==> config.mk <==
export PLATFORM = asap7
export DESIGN_NAME = mac_sequencer
export DESIGN_NICKNAME = d
export VERILOG_FILES = /design/src/rtl/mac_sequencer.sv
export SDC_FILE = /design/constraint.sdc
export NUM_CORES = 1
export LEC_CHECK = 0
export ABC_CLOCK_PERIOD_IN_PS = 310
export BUFFER_PORTS_ARGS = -buffer_cell BUFx2_ASAP7_75t_R
export CAP_MARGIN = 20
export CORE_MARGIN = 1.2
export CORE_UTILIZATION = 40
export CORNER = TC
export DETAILED_ROUTE_END_ITERATION = 8
export GPL_TIMING_DRIVEN = 0
export HOLD_SLACK_MARGIN = 8.0
export PLACE_DENSITY = 0.72
export SYNTH_ARGS = -nofsm -noshare
export SYNTH_HDL_FRONTEND = slang
export SYNTH_SLANG_ARGS = --single-unit
export TNS_END_PERCENT = 10
==> constraint.sdc <==
# times in ps, capacitances in fF
create_clock -name clk -period 310 [get_ports clk]
set_input_delay 31 -clock clk [delete_from_list [all_inputs] [get_ports clk]]
set_output_delay 31 -clock clk [all_outputs]
set_load 0.5 [all_outputs]
==> src/rtl/mac_sequencer.sv <==
// mac_sequencer: host-facing batch controller for a multiply/accumulate datapath.
// Loads operand pairs into two FIFOs, kicks the multiplier then the adder,
// reads the batch result from a register file and publishes it with a slot tag.
module mac_sequencer #(
  parameter int MAX_PAIRS = 8,
  parameter int TIMEOUT   = 255
) (
  input  logic        clk,
  input  logic        reset_n,
  input  logic        cmd_start,
  input  logic        in_valid,
  input  logic        in_last,
  input  logic [31:0] in_a,
  input  logic [31:0] in_b,
  output logic        in_ready,
  output logic [31:0] fifo0_in,
  output logic [31:0] fifo1_in,
  output logic        fifo0_we,
  output logic        fifo1_we,
  output logic        op_clear,
  output logic        multi_op_start,
  output logic        adder_op_start,
  input  logic        multi_op_done,
  input  logic        adder_op_done,
  input  logic [3:0]  data_count0,
  input  logic [3:0]  data_count1,
  output logic [2:0]  rAddr,
  input  logic [31:0] rData,
  output logic        res_valid,
  output logic [31:0] res_data,
  output logic [2:0]  res_slot,
  output logic        busy,
  output logic        err_timeout
);

  localparam logic [3:0] MaxPairs     = 4'(MAX_PAIRS);
  localparam logic [7:0] TimeoutLimit = 8'(TIMEOUT);

  typedef enum logic [3:0] {
    IDLE,
    CLEAR,
    LOAD,
    MUL_START,
    MUL_WAIT,
    ADD_START,
    ADD_WAIT,
    READ,
    CAPTURE
  } state_e;

  state_e      state_q;
  logic [3:0]  pair_cnt_q;
  logic [3:0]  pair_cnt_d;
  logic [7:0]  wait_cnt_q;
  logic [2:0]  res_slot_q;
  logic [2:0]  slot_out_q;
  logic [2:0]  raddr_q;
  logic [31:0] res_data_q;
  logic        res_valid_q;
  logic        busy_q;
  logic        err_q;
  logic        op_clear_q;
  logic        mul_start_q;
  logic        add_start_q;
  logic        accept;
  logic        wait_expired;

  // Operand handshake: pairs flow straight through to both FIFOs while loading.
  always_comb begin
    in_ready     = (state_q == LOAD) && (data_count0 < MaxPairs) &&
                   (data_count1 < MaxPairs) && (pair_cnt_q < MaxPairs);
    accept       = in_ready && in_valid;
    fifo0_we     = accept;
    fifo1_we     = accept;
    fifo0_in     = in_a;
    fifo1_in     = in_b;
    pair_cnt_d   = pair_cnt_q + 4'd1;
    wait_expired = (wait_cnt_q == TimeoutLimit);
  end

  // Registered outputs.
  always_comb begin
    op_clear       = op_clear_q;
    multi_op_start = mul_start_q;
    adder_op_start = add_start_q;
    rAddr          = raddr_q;
    res_valid      = res_valid_q;
    res_data       = res_data_q;
    res_slot       = slot_out_q;
    busy           = busy_q;
    err_timeout    = err_q;
  end

  // Batch FSM; one-cycle pulses are raised on the edge entering the state
  // that owns them so they are high exactly while that state is current.
  always_ff @(posedge clk or negedge reset_n) begin
    if (!reset_n) begin
      state_q     <= IDLE;
      pair_cnt_q  <= '0;
      wait_cnt_q  <= '0;
      res_slot_q  <= '0;
      slot_out_q  <= '0;
      raddr_q     <= '0;
      res_data_q  <= '0;
      res_valid_q <= 1'b0;
      busy_q      <= 1'b0;
      err_q       <= 1'b0;
      op_clear_q  <= 1'b0;
      mul_start_q <= 1'b0;
      add_start_q <= 1'b0;
    end else begin
      op_clear_q  <= 1'b0;
      mul_start_q <= 1'b0;
      add_start_q <= 1'b0;
      res_valid_q <= 1'b0;
      case (state_q)
        IDLE: begin
          if (cmd_start) begin
            state_q    <= CLEAR;
            op_clear_q <= 1'b1;
            busy_q     <= 1'b1;
          end
        end
        CLEAR: begin
          pair_cnt_q <= '0;
          err_q      <= 1'b0;
          state_q    <= LOAD;
        end
        LOAD: begin
          if (accept) begin
            pair_cnt_q <= pair_cnt_d;
            if (in_last || (pair_cnt_d == MaxPairs)) begin
              state_q     <= MUL_START;
              mul_start_q <= 1'b1;
            end
          end
        end
        MUL_START: begin
          wait_cnt_q <= '0;
          state_q    <= MUL_WAIT;
        end
        MUL_WAIT: begin
          if (multi_op_done) begin
            state_q     <= ADD_START;
            add_start_q <= 1'b1;
          end else if (wait_expired) begin
            err_q   <= 1'b1;
            busy_q  <= 1'b0;
            state_q <= IDLE;
          end else begin
            wait_cnt_q <= wait_cnt_q + 8'd1;
          end
        end
        ADD_START: begin
          wait_cnt_q <= '0;
          state_q    <= ADD_WAIT;
        end
        ADD_WAIT: begin
          if (adder_op_done) begin
            raddr_q <= res_slot_q;
            state_q <= READ;
          end else if (wait_expired) begin
            err_q   <= 1'b1;
            busy_q  <= 1'b0;
            state_q <= IDLE;
          end else begin
            wait_cnt_q <= wait_cnt_q + 8'd1;
          end
        end
        READ: begin
          // rData is sampled at the end of READ so the result is already
          // valid during CAPTURE, the cycle that reports it.
          res_data_q  <= rData;
          slot_out_q  <= res_slot_q;
          res_valid_q <= 1'b1;
          state_q     <= CAPTURE;
        end
        CAPTURE: begin
          res_slot_q <= res_slot_q + 3'd1;
          busy_q     <= 1'b0;
          state_q    <= IDLE;
        end
        default: begin
          busy_q  <= 1'b0;
          state_q <= IDLE;
        end
      endcase
    end
  end

endmodule

Word level (Yosys, flattened, before mapping):

Cells that the tools add are included.
Widths: inputs -> output; s select.

* $add $sub $neg: 3
* $lt $le $gt $ge: 3
* equality and inequality tests: 15
* muxes and demuxes: 30
* bitwise operators: 1
* reductions and logical operators: 17

Operators by type and width (number)
* $pmux 4 s8: 1
* $mux 4: 7
* $mux 8: 3
* $pmux 8 s3: 1
* $eq 4x3->1 const B: 4
* $mux 1: 15
* $lt 4x4->1 const B: 3
* $reduce_and 3->1: 3
* $add 8x1->8 const B: 1
* $eq 4x2->1 const B: 2
* $eq 4x4->1 const B: 2
* $eq 8x8->1 const B: 1
* $ne 2x2->1 const B: 4
* $pmux 4 s2: 1
* $reduce_bool 3->1: 2
* $reduce_or 5->1: 1
* $add 4x1->4 const B: 1
* $eq 4x1->1 const B: 1
* $logic_and 1x1->1: 4
* $logic_not 4->1: 1
* $pmux 1 s4: 1
* $reduce_and 2->1: 2
* $reduce_and 4->1: 1
* $add 3x1->3 const B: 1
* other kinds (6): 6

* flip-flop bits (word level): 63
* input port bits: 111
* output and inout bits: 111
* logic and storage cells: 82

Logic depth before layout (Yosys ltp):

Gate-level depths: netlist of the first run.

* word-level depth: 7
* mapped depth: 8

Least setup slack after synthesis of the first run:

OpenSTA, ideal clock, no wires.

* path type: register to register
* start point: reg state_q[1]
* end point: reg wait_cnt_q[5]
* library setup time: 18.7 ps
* data arrival time: 245.2 ps
* path slack: 46.1 ps
* stages on the path, launching flop included: 7
* clock period less this slack: 263.9 ps
* path through: DFFASRHQNx1 BUFx6f XNOR2x1 OR3x2 AO221x1 XOR2x2 AND2x2

* word-level cells in the longest chain between the ends: 4
* elaborated cells between the ends (all ways): 10

RTL lines
* start: declaration: line 51 `state_e state_q;`
* start signal: assignment: line 98 `state_q <= IDLE;`
* start signal: assignment: line 119 `state_q <= CLEAR;`
* start signal: assignment: line 127 `state_q <= LOAD;`
* $eq 4x3->1 or $eq 4x2->1 (tied branches): line 116 `case (state_q)`
* $reduce_or 2->1 (no line)
* $reduce_bool 3->1 (no line)
* $reduce_and 3->1 (no line)
* end signal: assignment: line 151 `wait_cnt_q <= wait_cnt_q + 8'd1;`
* end signal: assignment: line 167 `wait_cnt_q <= wait_cnt_q + 8'd1;`
* end: declaration: line 54 `logic [7:0] wait_cnt_q;`

Parallel ways exist; a longest one is shown, timed or not.
A chain may end at the register's enable or synchronous reset.

Worst setup path in the final report of the first run:

* start point: reg state_q[2]
* end point: out fifo1_we

* word-level cells in the longest chain between the ends: 5

RTL lines
* $eq 4x2->1: line 70 `in_ready = (state_q == LOAD) && (data_count0 < MaxPairs) &&`
* $logic_and 1x1->1 (2 in a row): line 70
* $logic_and 1x1->1: line 71 `(data_count1 < MaxPairs) && (pair_cnt_q < MaxPairs);`
* $logic_and 1x1->1: line 72 `accept = in_ready && in_valid;`
* end: declaration: line 19 `output logic fifo1_we,`

Every way passes these cells.

==> out/results.tsv, run 1 <==
stage	metric	value	unit
worst_setup_path	setup.worst_path.end_class	output port	
detailed_routing	routed_via_density	5.529	
sta	fmax	3.373	GHz
grt	grt_max_degree	64	
floorplanning	ios	222	
detailed_routing	m2_length	360	um
sta	whs	14.11	ps
clock_tree	insertion_delay	61	ps
detailed_routing	drtIter0Drc	64	
final_layout	syn_to_final_growth	43.53	%
logic_synthesis	ys_top_cells_by_area	DFFASRHQNx1, BUFx2, AND2x2, AO21x1, INVx1	
sta	finClkSkew	3.638	ps
clock_tree	cts_tree	done	
logic_synthesis	avgSynthCellArea	0.1356	um^2
sta	fin_crit_sh	0.9565	
logic_synthesis	yosysSeqAreaShare	0.4949	
floorplanning	dieArea	179.1	um^2
placed_design	place_congestion	0.5577	
clock_tree	cts_resized	0	
worst_setup_path	crit_fanout	10	
sta	period_needed	296.5	ps
worst_hold_path	hold_path.class	input pin to register	
logic_synthesis	yosysTopAreaCellShare	0.4949	
sta	setup_violations	0	
grt	grt_usage	0.07720	
detailed_routing	routedWlPerCell	1.615	um
logic_synthesis	yosysTopAreaCell	DFFASRHQNx1	
worst_setup_path	cp_cell_sequence	BUFx6f -> AND3x4 -> AND5x2 -> BUFx2 -> BUFx2	
power	ir_worst_vdd	7.267	mV
floorplanning	die_w	13.38	um
placed_design	dp_hpwl	906	um
placed_design	post-place-ws	30.96	ps
clock_tree	h-tree-depth	3	
detailed_routing	dr.pass1.iters	3	
status	outcome	finished clean	
logic_synthesis	synthDistinctLibCells	36	
floorplanning	dieHeight	13.38	um
clock_tree	cts_max_path_buffers	2	
placed_design	numPortBuffers	151	
final_layout	drive_above_1_share	0.5714	
logic_synthesis	synth_flop_cell	DFFASRHQNx1	
floorplanning	rows	40	
logic_synthesis	yosysMostFrequentCell	BUFx2	
worst_setup_path	required	279	ps
flow_run	cap_viol_max_count	0	
floorplanning	initial_core_util	0.4097	
sta	hold_viol_final	0	
sta	worstMarginPinSlew	286.0	ps
clock_tree	clkSinkCount	63	
logic_synthesis	syn_inst	356	
worst_setup_path	crit_top_cell	BUFx2	
detailed_routing	routed-via-count	3887	
clock_tree	clockRootBuffer	BUFx4	
grt	grt_pass1_wl	1822	um
worst_setup_path	cpPeakStageDelay	65	ps
worst_setup_path	critPathLaunchType	register	
power	leakagePower	52.37	nW
grt	grt_pass1_vias	4081	
worst_setup_path	cpMaxStageDelayCell	DFFASRHQNx1	
floorplanning	fp.coreArea	117.8	um^2
power	power.density	15620	mW/mm^2
grt	grt_remaining_overflow	0	
detailed_routing	dr_wl_m4	177	um
detailed_routing	routed_wl	1135	um
logic_synthesis	ys_ff_latch	63	
sta	tns	0	ps
detailed_routing	ant_nets	0	
logic_synthesis	yosysWarnings	1	
clock_tree	cts_made_buffers	9	
final_layout	nNetsFinal	729	
sta	slew_headroom	0.1063	
detailed_routing	route.m3.wl	484	um
worst_setup_path	cp_data_arrival_time	266	ps
final_layout	n_antenna_cell	0	
detailed_routing	drc	0	
logic_synthesis	synth_area	48.26	um^2
sta	grt_setup_unrepaired	no	
worst_setup_path	critPathKind	register to output port	
sta	slew_viol_final	0	
sta	layout_setup_ws	13.49	ps
clock_tree	path_clk_slew	21	ps
logic_synthesis	synth_commonest_cells	BUFx2, DFFASRHQNx1, INVx1	
logic_synthesis	ys_async_sr_fraction	1.000	
## stage by stage
step           instance area (um^2)  cells  utilization  power (W)
6_report                      69.27    703       0.5880   0.001082
5_1_grt                       69.27    703       0.5880   0.001128
4_1_cts                       69.20    702       0.5874   0.001089
3_5_place_dp                  64.31    649       0.5459  0.0008655
3_3_place_gp                  64.31    649       0.5459  0.0008595
2_1_floorplan                 50.97    418            -  0.0007184
## layer usage
metal / GRT usage / up-vias / share of wire
M1: - / 1510 / -
M2: 0.1413 / 1912 / 0.32
M3: 0.1387 / 333 / 0.43
M7: 0 / - / 0
M4: 0.05963 / 132 / 0.16
M6: 0 / 0 / 0
M5: 0.04592 / 0 / 0.10
## cells by family after synthesis
group           synth area share
simple gates              0.1873
xor+xnor                 0.02024
flops                     0.4949
other cells            0.0009063
buf+inv                   0.1758
compound gates            0.1208
## worst paths after layout
kind                             startpoint            end  slack (ps)  cells after the start
max in group asynchronous           reset_n    res_data[9]         228                      1
worst min-delay path              cmd_start       op_clear          14                      3
min in group asynchronous           reset_n  pair_cnt_q[2]          21                      1
worst min register to register  err_timeout    err_timeout          56                      1
worst max register to register   state_q[2]  wait_cnt_q[5]          26                      6
worst max-delay path             state_q[2]       fifo1_we          13                      5
## state kept, by name, summed over array words and instances (netlist names), 3 cells and up
register,flops
pair_cnt_q,4
rAddr,3
res_data,32
res_slot,3
res_slot_q,3
state_q,4
wait_cnt_q,8
## report_power, final
group / internal, W / leakage [nW] / total [W] / switching [W]
registers: 0.000339 / 10.2 / 0.000380 / 0.0000407
logic: 0.000270 / 39.4 / 0.000490 / 0.000219
clock network: 0.000130 / 2.85 / 0.000213 / 0.0000825
## final cells by class
type                            instances  area [um^2]
Clock buffer                           16        2.158
Multi-Input combinational cell        160        15.85
Inverter                               55        2.435
Tap cell                               80        2.333
Fill cell                             621        48.54
Buffer                                 77        6.051
Tie cell                               63        2.756
Timing Repair Buffer                  189        13.81
Sequential cell                        63        23.88
## layout by cell type, fill, tap and decap left out, types with 3 or more instances in the layout
cell / Yosys / layout
DFFASRHQNx1: 63 / 63
BUFx4: 0 / 9
AO21x1: 36 / 36
INVx1: 53 / 53
OR3x1: 10 / 10
OR4x1: 4 / 4
NAND2x1: 11 / 11
TIEHIx1: 1 / 63
BUFx10: 0 / 4
BUFx6f: 3 / 3
OA21x2: 10 / 10
BUFx2: 71 / 259
OAI21x1: 3 / 3
OR2x2: 6 / 6
AO21x2: 3 / 3
AND3x1: 6 / 6
XOR2x2: 5 / 5
NOR2x1: 5 / 5
AND2x2: 41 / 41
BUFx3: 2 / 4
## worst max-delay path: cells and delay by family, from the launching register on
| kind | cells | cell delay [ps] |
|---|---|---|
| simple gates | 2 | 75 |
| flops | 1 | 65 |
| buf+inv | 3 | 63 |
## timing repair
| item | CTS | global route |
|---|---|---|
| setup buffers | 2 | 0 |
| hold buffers | 35 | 1 |
| endpoints found under the hold margin | 35 | 1 |
| setup endpoints to repair | 1 | 0 |
No activity file was read; power rests on OpenSTA's default activity.
==> run 2: changes to the inputs <==
--- a/config.mk
+++ b/config.mk
@@ -14,7 +14,7 @@
 export DETAILED_ROUTE_END_ITERATION = 8
 export GPL_TIMING_DRIVEN = 0
 export HOLD_SLACK_MARGIN = 8.0
-export PLACE_DENSITY = 0.72
+export PLACE_DENSITY = 0.71
 export SYNTH_ARGS = -nofsm -noshare
 export SYNTH_HDL_FRONTEND = slang
 export SYNTH_SLANG_ARGS = --single-unit
==> run 2 against run 1 <==
Sequential share of layout area fell by 0.31 points. First-iteration DRC count rose by 20%. Wire length rose by 1.6%. Largest cell class unchanged. Die area did not move. Combinational power barely moved. Sequential power barely moved. Worst setup slack improved by 1.4 ps. Via count rose by 1.4%. Non-clock buffer count rose by 4. Clock skew fell by 0.20 ps. Critical path depth did not move. Maximum frequency rose by 0.49%. Critical endpoint unchanged. Critical path type unchanged.
==> out/results.tsv, run 2 (synthesized netlist as in run 1, its figures left out) <==
stage	metric	value	unit	change
detailed_routing	drtIter0Drc	77		+20%
worst_setup_path	cp_data_arrival_time	264	ps	about the same
flow_run	cap_viol_max_count	0		unchanged
final_layout	drive_above_1_share	0.5742		+0.002734
worst_setup_path	critPathKind	register to output port		
grt	busiest_layer	M2		
sta	finClkSkew	3.442	ps	-0.1960 ps
grt	grt_max_degree	64		unchanged
grt	grt_remaining_overflow	0		unchanged
power	ir_worst_vdd	7.662	mV	+5.4%
sta	slew_headroom	0.8132		+0.7069
final_layout	fin_cells	707		+0.57%
sta	worstMarginPinSlew	59.77	ps	-226.2 ps
detailed_routing	drc	0		unchanged
worst_setup_path	cpMaxStageDelayCell	DFFASRHQNx1		
sta	fin_crit_sh	0.9518		-0.004621
floorplanning	die_w	13.38	um	unchanged
detailed_routing	dr.pass1.iters	3		unchanged
worst_hold_path	hold_path.class	input pin to register		
floorplanning	initial_core_util	0.4097		unchanged
sta	slew_viol_final	0		unchanged
final_layout	nNetsFinal	733		+0.55%
clock_tree	cts_max_path_buffers	2		unchanged
worst_setup_path	cpPeakStageDelay	65	ps	about the same
final_layout	final_cell_mix	BUFx2, DFFASRHQNx1, TIEHIx1, INVx1, AND2x2		
sta	hold_viol_final	0		unchanged
sta	fmax	3.389	GHz	+0.49%
grt	m2_usage	0.1583		+0.01706
floorplanning	fp.coreArea	117.8	um^2	unchanged
floorplanning	ios	222		unchanged
clock_tree	path_clk_slew	21	ps	about the same
detailed_routing	routedWlPerCell	1.631	um	+1.0%
placed_design	numPortBuffers	151		unchanged
sta	setup_violations	0		unchanged
sta	grt_setup_unrepaired	no		
detailed_routing	routed-via-count	3941		+1.4%
floorplanning	dieArea	179.1	um^2	unchanged
placed_design	dp_hpwl	911.2	um	+0.57%
sta	tns	0	ps	unchanged
floorplanning	rows	40		unchanged
clock_tree	insertion_delay	61	ps	about the same
worst_setup_path	r2r_slack	25	ps	about the same
placed_design	dp_cells	649		unchanged
final_layout	n_antenna_cell	0		unchanged
worst_setup_path	critPathLaunchType	register		
clock_tree	clockRootBuffer	BUFx4		
worst_setup_path	crit_fanout	10		unchanged
final_layout	largest_reg_flops	32		unchanged
final_layout	final_common_cell	BUFx2		
status	outcome	finished clean		
clock_tree	clkSinkCount	63		unchanged
grt	grt_pass1_wl	1856	um	+1.9%
placed_design	place_congestion	0.5482		-1.7%
grt	grt_usage	0.07891		+0.001716
sta	period_needed	295.1	ps	-1.433 ps
clock_tree	cts_tree	done		
power	power.density	15320	mW/mm^2	-2.0%
power	leakagePower	53.24	nW	+1.6%
worst_setup_path	required	279	ps	about the same
floorplanning	dieHeight	13.38	um	unchanged
grt	grt_pass1_vias	4005		-1.9%
clock_tree	cts_made_buffers	9		unchanged
detailed_routing	ant_nets	0		unchanged
final_layout	syn_to_final_growth	44.83	%	
worst_setup_path	cp_cell_sequence	BUFx6f -> AND3x4 -> AND5x2 -> BUFx2 -> BUFx2		
detailed_routing	routed_via_density	5.574		+0.82%
detailed_routing	routed_wl	1153	um	+1.6%
clock_tree	h-tree-depth	3		unchanged
grt	grt.m3_usage	0.1399		+0.001179
worst_setup_path	crit_top_cell	BUFx2		
worst_setup_path	setup.worst_path.end_class	output port		
power	total_power	0.001071	W	-1.1%
grt	use_m4	0.04682		-0.01281
[run 2: cell count changes in the layout (fill, tap and decap cells not counted)]
cell / delta
BUFx8: +1
BUFx10: -2
BUFx16f: +2
INVx3: +1
BUFx2: +2
[run 2: final timing paths]
path,startpoint,to,depth (start not counted)
max,state_q[2],fifo1_we,5
min,in_last,multi_op_start,3
max reg2reg,state_q[2],wait_cnt_q[5],6
min reg2reg,err_timeout,err_timeout,1
max in group asynchronous,reset_n,res_data[27],5
min in group asynchronous,reset_n,pair_cnt_q[3],4
[run 2: layout make-up]
cell class,instances,area [um^2]
buffer,77,6.051
clock buffer,15,1.925
clock inverter,1,0.07290
fill,608,47.91
inverter,55,2.435
multi-input combinational,160,15.85
sequential,63,23.88
tap,80,2.333
tie,63,2.756
timing repair buffer,193,14.59
[run 2: layer usage]
layer,vias up,wire length [um]
M7,-,0
M6,0,0
M5,0,113
M4,128,155
M3,322,500
M2,1971,384
M1,1520,-
[run 2: per-stage QoR]
step	instance area [um^2]	setup WS, ps	utilization	hold slack [ps]
floorplan	50.97	46.11	-	9.837
global route	69.90	3.689	0.5933	8.322
detailed placement	64.31	29.57	0.5459	57.81
finish	69.90	14.93	0.5933	11.19
CTS	69.04	14.87	0.5860	9.943
global placement	64.31	29.24	0.5459	57.09
[run 2: worst max-delay path: cells and delay by family (launching register included)]
family                 cells  cell delay, ps
buffers and inverters      3              62
and+or+nand+nor            2              75
DFF                        1              65
[run 2: power by group]
group | switching, W | total (W) | internal [W]
sequential | 0.0000408 | 0.000379 | 0.000339
clock | 0.0000834 | 0.000199 | 0.000115
combinational | 0.000220 | 0.000492 | 0.000273
[run 2: repair_timing]
action	in CTS	in global routing
setup buffers	2	0
gates resized for setup	0	0
hold buffers	35	3
hold endpoints to repair	35	33
endpoints found under the setup margin	1	0
==> run 3: changes to the inputs <==
==> constraint.sdc (replaced) <==
# times in ps, capacitances in fF
create_clock -name clk -period 310 [get_ports clk]
set_input_delay 0 -clock clk [delete_from_list [all_inputs] [get_ports clk]]
set_output_delay 0 -clock clk [all_outputs]
set_load 0.5 [all_outputs]
==> run 3 against run 2 <==
Via count grew 9.1%. Final cell count is 9.5% higher. Largest power group unchanged. Critical endpoint is now res_data[19]. Core utilization grew 4.1 points.
==> out/results.tsv, run 3 (synthesized netlist as in run 1, its figures left out) <==
stage	metric	value	unit	change
grt	grt_remaining_overflow	0		unchanged
clock_tree	clkSinkCount	63		unchanged
status	outcome	finished clean		
floorplanning	rows	40		unchanged
placed_design	place_congestion	0.5482		unchanged
power	power.density	14650	mW/mm^2	-4.4%
sta	layout_setup_ws	11.91	ps	-3.013 ps
clock_tree	cts_tree	done		
floorplanning	dieHeight	13.38	um	unchanged
placed_design	dp_hpwl	911.2	um	unchanged
sta	slew_headroom	0.8162		+0.002966
final_layout	largest_reg_flops	32		unchanged
sta	whs	9.873	ps	-1.312 ps
final_layout	n_antenna_cell	0		unchanged
placed_design	numPortBuffers	151		unchanged
final_layout	final_common_cell	BUFx2		
detailed_routing	dr.pass1.iters	2		-1
clock_tree	clockRootBuffer	BUFx4		
sta	finClkSkew	3.396	ps	-0.04565 ps
power	ir_worst_vdd	8.062	mV	+5.2%
floorplanning	ios	222		unchanged
detailed_routing	routed_wl	1272	um	+10%
floorplanning	initial_core_util	0.4097		unchanged
grt	grt_pass1_wl	2007	um	+8.1%
floorplanning	dieArea	179.1	um^2	unchanged
clock_tree	h-tree-depth	3		unchanged
detailed_routing	routed-via-count	4300		+9.1%
floorplanning	fp.coreArea	117.8	um^2	unchanged
worst_hold_path	hold_path.class	input pin to register		
sta	setup_violations	0		unchanged
final_layout	syn_to_final_growth	54.92	%	
detailed_routing	ant_nets	0		unchanged
worst_setup_path	r2r_slack	12	ps	-13 ps
sta	fmax	3.355	GHz	-1.0%
placed_design	post-place-ws	29.57	ps	unchanged
worst_hold_path	whs_endpoint	res_data[28]		
worst_setup_path	cpMaxStageDelayCell	DFFASRHQNx1		
detailed_routing	routedWlPerCell	1.643	um	+0.77%
detailed_routing	drc	0		unchanged
worst_setup_path	cp_cell_sequence	BUFx6f -> OR4x2 -> INVx2 -> BUFx2 -> AND2x2 -> BUFx2 -> AO21x1		
worst_setup_path	critPathLaunch	state_q[2]		
worst_setup_path	required	353	ps	+74 ps
sta	hold_viol_final	0		unchanged
grt	grt_usage	0.08530		+0.006382
grt	grt_pass1_vias	4384		+9.5%
sta	fin_crit_sh	0.9616		+0.009720
clock_tree	path_clk_slew	20	ps	about the same
worst_setup_path	crit_top_cell	BUFx2		
worst_setup_path	cp_data_arrival_time	341	ps	+77 ps
worst_hold_path	min-delay-start	rData[28]		
clock_tree	insertion_delay	60	ps	about the same
floorplanning	die_w	13.38	um	unchanged
sta	slew_viol_final	0		unchanged
grt	grt_max_degree	64		unchanged
clock_tree	cts_max_path_buffers	2		unchanged
sta	grt_setup_unrepaired	no		
worst_setup_path	cpPeakStageDelay	72	ps	+7 ps
sta	tns	0	ps	unchanged
final_layout	nNetsFinal	800		+9.1%
detailed_routing	m2_length	391	um	+1.8%
detailed_routing	drtIter0Drc	60		-22%
detailed_routing	route.m3.wl	579	um	+16%
final_layout	final_cell_mix	BUFx2, DFFASRHQNx1, TIEHIx1, INVx1, AND2x2		
power	leakagePower	59.25	nW	+11%
flow_run	cap_viol_max_count	0		unchanged
worst_setup_path	r2r_cells	7		+1
final_layout	drive_above_1_share	0.6167		+0.04255
worst_setup_path	crit_fanout	10		unchanged
worst_setup_path	setup.worst_path.end_class	register		
final_layout	finish.utilization	0.6347		+0.04134
worst_setup_path	r2r-start	state_q[2]		
sta	period_needed	298.1	ps	+3.013 ps
sta	worstMarginPinSlew	58.83	ps	-0.9491 ps
detailed_routing	routed_via_density	5.556		-0.34%
worst_setup_path	critPathLaunchType	register		
detailed_routing	dr_wl_m4	182	um	+17%
worst_hold_path	worstHoldPathCells	5		+2
worst_setup_path	r2r-end	res_data[19]		
clock_tree	cts_made_buffers	9		unchanged
worst_setup_path	critPathKind	register to register		
run 3: power breakdown:
| group | switching [W] | internal (W) | total, W |
|---|---|---|---|
| Combinational | 0.000228 | 0.000288 | 0.000516 |
| Clock | 0.0000832 | 0.000115 | 0.000199 |
| Sequential | 0.0000419 | 0.000339 | 0.000381 |
run 3: what timing repair did:
| action | CTS | global route |
|---|---|---|
| hold endpoints to repair | 105 | 35 |
| gates resized for setup | 0 | 1 |
| endpoints found under the setup margin | 0 | 1 |
| hold buffers | 101 | 6 |
| setup buffers | 0 | 0 |
run 3: routing by layer:
metal | part of all wire | track usage | vias up
M1 | - | - | 1653
M2 | 0.31 | 0.1629 | 2133
M3 | 0.46 | 0.1606 | 378
M4 | 0.14 | 0.04903 | 134
M5 | 0.093 | 0.05069 | 2
M6 | 0 | 0 | 0
M7 | 0 | 0 | -
run 3: layout make-up:
type / count / area (um^2)
Sequential cell: 63 / 23.88
Timing Repair Buffer: 260 / 19.45
Buffer: 77 / 6.051
Fill cell: 573 / 43.04
Clock inverter: 1 / 0.07290
Tap cell: 80 / 2.333
Inverter: 55 / 2.435
Multi-Input combinational cell: 160 / 15.86
Clock buffer: 15 / 1.925
Tie cell: 63 / 2.756
run 3: worst max path at each step:
stage	slack [ps]	cells past startpoint	endpoint
after floorplan	46	6	wait_cnt_q[5]
after global placement	29	7	res_data[30]
after detailed placement	30	7	res_data[30]
after CTS	14	7	res_data[22]
after global routing	5	7	res_data[19]
final	12	7	res_data[19]
run 3: worst max-delay path: cells and delay by family, from the launching register on:
family	cells	cell delay, ps
AO/OA/AOI/OAI	1	17
buffers and inverters	4	101
flip-flops	1	72
AND/OR/NAND/NOR	2	86
run 3: stage by stage:
stage | area (um^2) | instances | power, W
2_1_floorplan | 50.97 | 418 | 0.0007184
3_3_place_gp | 64.31 | 649 | 0.0008588
3_5_place_dp | 64.31 | 649 | 0.0008659
4_1_cts | 73.67 | 766 | 0.001092
5_1_grt | 74.77 | 774 | 0.001140
6_report | 74.77 | 774 | 0.001095
